==> config.mk <==
export PLATFORM = asap7
export DESIGN_NAME = autoconfig_master
export DESIGN_NICKNAME = d
export VERILOG_FILES = /design/src/rtl/autoconfig_master.sv
export SDC_FILE = /design/constraint.sdc
export NUM_CORES = 1
export LEC_CHECK = 0
export ABC_AREA = 1
export BUFFER_PORTS_ARGS = -buffer_cell BUFx2_ASAP7_75t_R
export CAP_MARGIN = 20
export CORE_ASPECT_RATIO = 0.75
export CORE_MARGIN = 2.5
export CORE_UTILIZATION = 58
export CORNER = TC
export DETAILED_ROUTE_END_ITERATION = 16
export PLACE_DENSITY = 0.93
export SYNTH_ARGS = -nofsm -noshare
export SYNTH_HDL_FRONTEND = slang
export SYNTH_SLANG_ARGS = --single-unit
==> constraint.sdc <==
# times in ps, capacitances in fF
create_clock -name i_clk -period 740 [get_ports i_clk]
set_clock_uncertainty 5 [all_clocks]
set_input_delay 148 -clock i_clk [delete_from_list [all_inputs] [get_ports i_clk]]
set_output_delay 148 -clock i_clk [all_outputs]
set_load 1 [all_outputs]
==> src/rtl/autoconfig_master.sv <==
// autoconfig_master: Zorro II AutoConfig initiator at $E8xxxx; AUTOCONFIG_MASTER_LOW_NIBBLE_EN adds the $4A low-nibble base write
module autoconfig_master #(
  parameter logic [7:0]  BASE_START = 8'h20,
  parameter logic [7:0]  BASE_LIMIT = 8'hA0,
  parameter logic [15:0] TIMEOUT    = 16'd1023,
  parameter logic [2:0]  MAX_BOARDS = 3'd4
) (
  input  logic        i_clk,
  input  logic        i_reset,
  input  logic        i_start,
  output logic [22:0] o_address,
  output logic        o_as_n,
  output logic        o_uds_n,
  output logic        o_lds_n,
  output logic        o_rw,
  input  logic [3:0]  i_data_in,
  output logic [3:0]  o_data_out,
  output logic        o_data_oe,
  input  logic        i_dtack_n,
  output logic        o_busy,
  output logic        o_done,
  output logic [2:0]  o_board_count,
  output logic [2:0]  o_shutup_count,
  output logic [7:0]  o_last_base
);
`ifdef AUTOCONFIG_MASTER_LOW_NIBBLE_EN
  localparam logic LOW_NIB = 1'b1;
`else
  localparam logic LOW_NIB = 1'b0;
`endif
  typedef enum logic [3:0] {S_IDLE, S_RD_TYPE, S_RD_PROD, S_RD_FLAGS, S_RD_MFG, S_ALLOC, S_WR_BASE, S_WR_SHUT, S_NEXT, S_FINISH} state_t;
  typedef enum logic [2:0] {P_T0, P_T1, P_LATCH, P_REL, P_WAITHI} phase_t;
  state_t      r_state, w_state;
  phase_t      r_ph, w_ph;
  logic [1:0]  r_idx, w_idx, w_last_idx;
  logic        r_dt_s1, r_dt_s2;
  logic [15:0] r_tmo;
  logic [1:0]  r_zii;
  logic [2:0]  r_code;
  logic [8:0]  r_next_free;
  logic [7:0]  r_last_base;
  logic [2:0]  r_board_count, r_shutup_count;
  logic        w_bus, w_wr, w_lo, w_last, w_done_op, w_timeout, w_ok, w_full;
  logic [6:0]  w_off;
  logic [8:0]  w_size, w_align, w_base;
  assign w_bus      = r_state inside {S_RD_TYPE, S_RD_PROD, S_RD_FLAGS, S_RD_MFG, S_WR_BASE, S_WR_SHUT};
  assign w_wr       = r_state inside {S_WR_BASE, S_WR_SHUT};
  assign w_lo       = LOW_NIB & ~r_idx[0];
  assign w_last_idx = (r_state == S_RD_MFG) ? 2'd3 : (r_state == S_WR_SHUT) ? 2'd0 :
                      (r_state == S_WR_BASE) ? {1'b0, LOW_NIB} : 2'd1;
  assign w_last     = r_idx == w_last_idx;
  assign w_done_op  = w_bus && r_ph == P_WAITHI && r_dt_s2;
  assign w_timeout  = w_bus && r_ph == P_T1 && r_dt_s2 && r_tmo == TIMEOUT - 16'd1;
  assign w_size     = (r_code == 3'd0) ? 9'd128 : 9'd1 << (r_code - 3'd1);
  assign w_align    = (!LOW_NIB && w_size < 9'd16) ? 9'd16 : w_size;
  assign w_base     = (r_next_free + w_align - 9'd1) & ~(w_align - 9'd1);
  assign w_ok       = r_zii == 2'b11 && w_base + w_size <= {1'b0, BASE_LIMIT};
  assign w_full     = {1'b0, r_board_count} + {1'b0, r_shutup_count} == {1'b0, MAX_BOARDS};
  assign o_board_count  = r_board_count;
  assign o_shutup_count = r_shutup_count;
  assign o_last_base    = r_last_base;
  // State register: run state, bus phase and nibble index
  always_ff @(posedge i_clk) begin
    if (i_reset) begin
      r_state <= S_IDLE;
      r_ph    <= P_T0;
      r_idx   <= 2'd0;
    end else begin
      r_state <= w_state;
      r_ph    <= w_ph;
      r_idx   <= w_idx;
    end
  end
  // Next state: bus phase sequencing, nibble stepping, run control; a new state always starts at T0
  always_comb begin
    w_state = r_state;
    w_ph    = r_ph;
    w_idx   = r_idx;
    if (w_bus)
      case (r_ph)
        P_T0:    w_ph = P_T1;
        P_T1:    w_ph = r_dt_s2 ? P_T1 : P_LATCH;
        P_LATCH: w_ph = P_REL;
        P_REL:   w_ph = P_WAITHI;
        default: w_ph = r_dt_s2 ? P_T0 : P_WAITHI;
      endcase
    if (w_done_op) begin
      w_idx = r_idx + 2'd1;
      if (w_last) w_state = w_wr ? S_NEXT : state_t'(r_state + 4'd1);
    end
    if (w_timeout) w_state = S_FINISH;
    case (r_state)
      S_IDLE:   w_state = i_start ? S_RD_TYPE : S_IDLE;
      S_ALLOC:  w_state = w_ok ? S_WR_BASE : S_WR_SHUT;
      S_NEXT:   w_state = w_full ? S_FINISH : S_RD_TYPE;
      S_FINISH: w_state = S_IDLE;
      default:  ;
    endcase
    if (w_state != r_state) begin
      w_ph  = P_T0;
      w_idx = 2'd0;
    end
  end
  // Word offset (A7:A1) of the register addressed by the current nibble
  always_comb begin
    w_off = 7'h00;
    case (r_state)
      S_RD_TYPE:  w_off = {5'h00, r_idx};
      S_RD_PROD:  w_off = 7'h02 + {5'h00, r_idx};
      S_RD_FLAGS: w_off = 7'h04 + {5'h00, r_idx};
      S_RD_MFG:   w_off = 7'h08 + {5'h00, r_idx};
      S_WR_BASE:  w_off = 7'h24 + {6'h00, w_lo};
      S_WR_SHUT:  w_off = 7'h26;
      default:    w_off = 7'h00;
    endcase
  end
  // Bus outputs decoded from state and phase; strobes low only in T1 and the latch cycle
  always_comb begin
    o_as_n     = !(w_bus && (r_ph == P_T1 || r_ph == P_LATCH));
    o_uds_n    = o_as_n;
    o_lds_n    = 1'b1;
    o_rw       = !w_wr;
    o_data_oe  = w_wr && r_ph != P_WAITHI;
    o_data_out = (r_state == S_WR_BASE) ? (w_lo ? r_last_base[3:0] : r_last_base[7:4]) : 4'h0;
    o_address  = w_bus ? {16'hE800, w_off} : 23'h0;
    o_busy     = r_state != S_IDLE && r_state != S_FINISH;
    o_done     = r_state == S_FINISH;
  end
  // Datapath: DTACK synchroniser, timeout counter, type capture, allocator and counters
  always_ff @(posedge i_clk) begin
    if (i_reset) begin
      r_dt_s1        <= 1'b1;
      r_dt_s2        <= 1'b1;
      r_tmo          <= 16'd0;
      r_zii          <= 2'd0;
      r_code         <= 3'd0;
      r_next_free    <= {1'b0, BASE_START};
      r_last_base    <= 8'h00;
      r_board_count  <= 3'd0;
      r_shutup_count <= 3'd0;
    end else begin
      r_dt_s1 <= i_dtack_n;
      r_dt_s2 <= r_dt_s1;
      r_tmo   <= (r_ph == P_T0) ? 16'd0 : r_tmo + 16'd1;
      if (r_state == S_RD_TYPE && r_ph == P_LATCH && r_idx[0]) r_code <= i_data_in[2:0];
      if (r_state == S_RD_TYPE && r_ph == P_LATCH && !r_idx[0]) r_zii <= i_data_in[3:2];
      if (r_state == S_IDLE && i_start) begin
        r_next_free    <= {1'b0, BASE_START};
        r_last_base    <= 8'h00;
        r_board_count  <= 3'd0;
        r_shutup_count <= 3'd0;
      end
      if (r_state == S_ALLOC && w_ok) begin
        r_next_free <= w_base + w_size;
        r_last_base <= w_base[7:0];
      end
      if (w_done_op && w_last && r_state == S_WR_BASE) r_board_count <= r_board_count + 3'd1;
      if (w_done_op && r_state == S_WR_SHUT) r_shutup_count <= r_shutup_count + 3'd1;
    end
  end
endmodule

==> results.md <==
* Place WS at ~110 ps
* Global-route wire length before repair at around 1.6 mm
* Post-CTS sizing at 0
* Die W at 15.86 um
* Relative slew slack at between 60% and 70%
* Synth cell types at 40
* GR Util All Layers at under 10%
* Dominant cell type by area after synthesis: DFFHQNx1
* Routed vias at approximately 3.6k
* Routability cong. at approximately 0.56
* Port bufs at 36
* Setup bufs post-CTS at 0
* Core area at ~85 sq um
* Total Routed Length at approximately 1000 um
* Crit-path max FO at 11
* Most frequent cell after synthesis: INVx1
* Syn-to-layout area delta at 6.507%
* M3 routed WL at ~470 um
* Unrepaired setup endpoints after global routing: false
* Max-slew violations at 0
* Leak pwr at between 50 and 60 nW
* Drt first pass iters at 4
* M4 wire len at approximately 140 um
* Starting Density at between 60% and 70%
* Reg clk slew, reported paths at 31 ps
* Die area at 208.5 sq um
* Sum Neg Setup Slack at 0 ps
* Hold Path Class: flip-flop to flip-flop
* Hold_buf cts at 0
* Warnings, synthesis at 1
* Pwr per Cell Area at 2727 nW/um^2
* Final net count at roughly 480
* CTS Sinks at 50
* Hold Violations, Final at 0
* Period utilization at 86.75%
* Post-synth top area share at 28.42%
* Via-to-Cell Ratio at between 6 and 7
* Crit path DAT at between 600 and 700 ps
* Vias in the first global route at around 3.3k
* Status: completed
* Post-DR wirelength/cell at 1.877 um
* Largest net degree at the start of global routing at 19
* Commonest cells in the synthesized netlist: INVx1, NAND2x1, DFFHQNx1, AND3x1, NOR2x1
* CP Launch Type: flip-flop
* Startpoint of the worst hold path: r_dt_s1
* Async set or reset register ratio after synthesis at 0%
* Max cap viols at 0
* Worst Setup SP: r_code[2]
* Worst-Margin Slew at about 130 ps
* Worst setup EP type: flip-flop
* H-tree levels at 2
* DRC Markers at 0
* Final worst slack at between 90 and 100 ps
* Antenna diodes at 0
* Worst vdd ir at 1.740 mV
* Critical Path RT at around 780 ps
* CTS tree: done
* Setup CP Type: flip-flop to flip-flop
* Minimum clock period at about 640 ps
* Share of cells above drive strength 1 at a little under a quarter
* Syn Area/Cell at roughly 0.12 sq um
* Routed Antenna Nets at 0
* DRT M2 WL at between 300 and 400 um
* Row count at 29
* Crit Reg-Reg Startpoint: r_code[2]
* Post-DP HPWL at about 810 um
* Seq cells post-synth at 50
* TritonCTS buffer count at 5
* Post-synthesis sequential area ratio at between 20% and 30%
* Chip height at about 13 um
* Cells after synthesis at roughly 450
* Root Driver: BUFx4
* Top_reg_cell synth: DFFHQNx1
* Synthesized area at between 50 and 60 sq um
* I/O pin cnt at 56
* Fmax at approximately 1600 MHz
* Final setup viols at 0
* GRT Residual Overflow at 0
* Clock Path Buffers at 2
* Synth top area cells: DFFHQNx1, NAND2x1, AOI21x1
* DRT iter0 DRCs at 124
* Worst-skew pair later-pin latency at ~60 ps
==> final timing paths <==
check / endpoint / slack [ps] / cells after the start
hold reg to reg: r_dt_s2 / 41 / 1
hold / removal: r_dt_s2 / 41 / 1
setup / recovery: o_last_base[7] / 98 / 17
setup reg to reg: o_last_base[7] / 98 / 17
==> area by class of cell <==
class                      instances  area, sq um
inverter                          76        3.791
fill                             414        29.92
multi-input combinational        283        29.95
clock inverter                     1       0.1166
tie                               19       0.8311
tap                               58        1.691
timing repair buffer              36        2.624
sequential                        50        14.58
clock buffer                       7        1.064
==> routing by layer <==
layer / share of wire, % / global-route usage, % / vias up
M2: 36 / 12.89 / 1875
M3: 47 / 11.15 / 230
M4: 14 / 2.948 / 35
M6: 0 / 0 / 0
M5: 1.6 / 0.8327 / 0
M7: 0 / 0 / -
M1: - / - / 1420
==> cells by family after synthesis <==
group | share of synthesized area [%]
buffers and inverters | 13.04
adders and majority gates | 1.194
AOI/OAI and AO/OA | 18.98
DFF | 28.42
other | 0.1705
xor gates and xnor gates | 6.252
and+or+nand+nor | 31.94
==> layout by cell type (no fill, tap or decap), drive strengths merged <==
| cell type | Yosys | final |
|---|---|---|
| OA21 | 10 | 10 |
| AO32 | 1 | 1 |
| NOR2 | 32 | 32 |
| AOI221 | 1 | 1 |
| AND3 | 35 | 35 |
| TIEHI | 1 | 1 |
| XNOR2 | 2 | 2 |
| AOI21 | 29 | 29 |
| OR3 | 10 | 10 |
| AOI22 | 1 | 1 |
| NOR3 | 7 | 7 |
| DFFHQN | 50 | 50 |
| AO221 | 1 | 1 |
| OR2 | 3 | 3 |
| NAND3 | 4 | 4 |
| INV | 75 | 76 |
| OA211 | 8 | 8 |
| CKINVDC | 1 | 1 |
| NAND2 | 63 | 63 |
| BUF | 35 | 43 |
| XOR2 | 18 | 18 |
| OAI21 | 14 | 14 |
| FA | 3 | 3 |
| AO31 | 1 | 1 |
| TIELO | 1 | 18 |
| OR5 | 1 | 1 |
| AO21 | 22 | 22 |
| AND4 | 4 | 4 |
| AND2 | 13 | 13 |
==> critical path: stages, from the launching register on <==
cell      delay (ps)
DFFHQNx1         103
NOR2x1            50
AO21x1            38
NAND2x1           25
AOI22x1           20
FAx1              26
INVx1             18
FAx1              23
INVx1             19
FAx1              64
XOR2x2            49
INVx1             15
OAI21x1           20
XOR2x2            33
NOR2x1            18
AOI21x1           60
NAND2x1           21
AOI21x1           15
==> metrics by stage <==
step | std cells | utilization (%) | hold slack (ps) | power (mW) | instance area [sq um]
3_3_place_gp | 522 | 63.22 | 40.69 | 0.09450 | 53.46
4_1_cts | 530 | 64.62 | 40.99 | 0.1490 | 54.65
2_1_floorplan | 463 | - | 40.68 | 0.09559 | 52.05
5_1_grt | 530 | 64.62 | 41.77 | 0.1520 | 54.65
6_report | 530 | 64.62 | 40.59 | 0.1490 | 54.65
3_5_place_dp | 522 | 63.22 | 41.70 | 0.09466 | 53.46
==> state kept, by name (all words and copies together) (netlist names), 3 cells and up <==
signal and count:
r_tmo 16, r_next_free 8, o_last_base 4, r_state 4, o_board_count 3, o_shutup_count 3, r_code 3, r_ph 3
==> where the power goes <==
group          switching [mW]  internal (mW)  leakage [nW]
Clock                  0.0286         0.0292          1.60
Combinational         0.00755        0.00326          39.7
Sequential           0.000637         0.0798          10.9
Power figures use the tool's default switching activity.
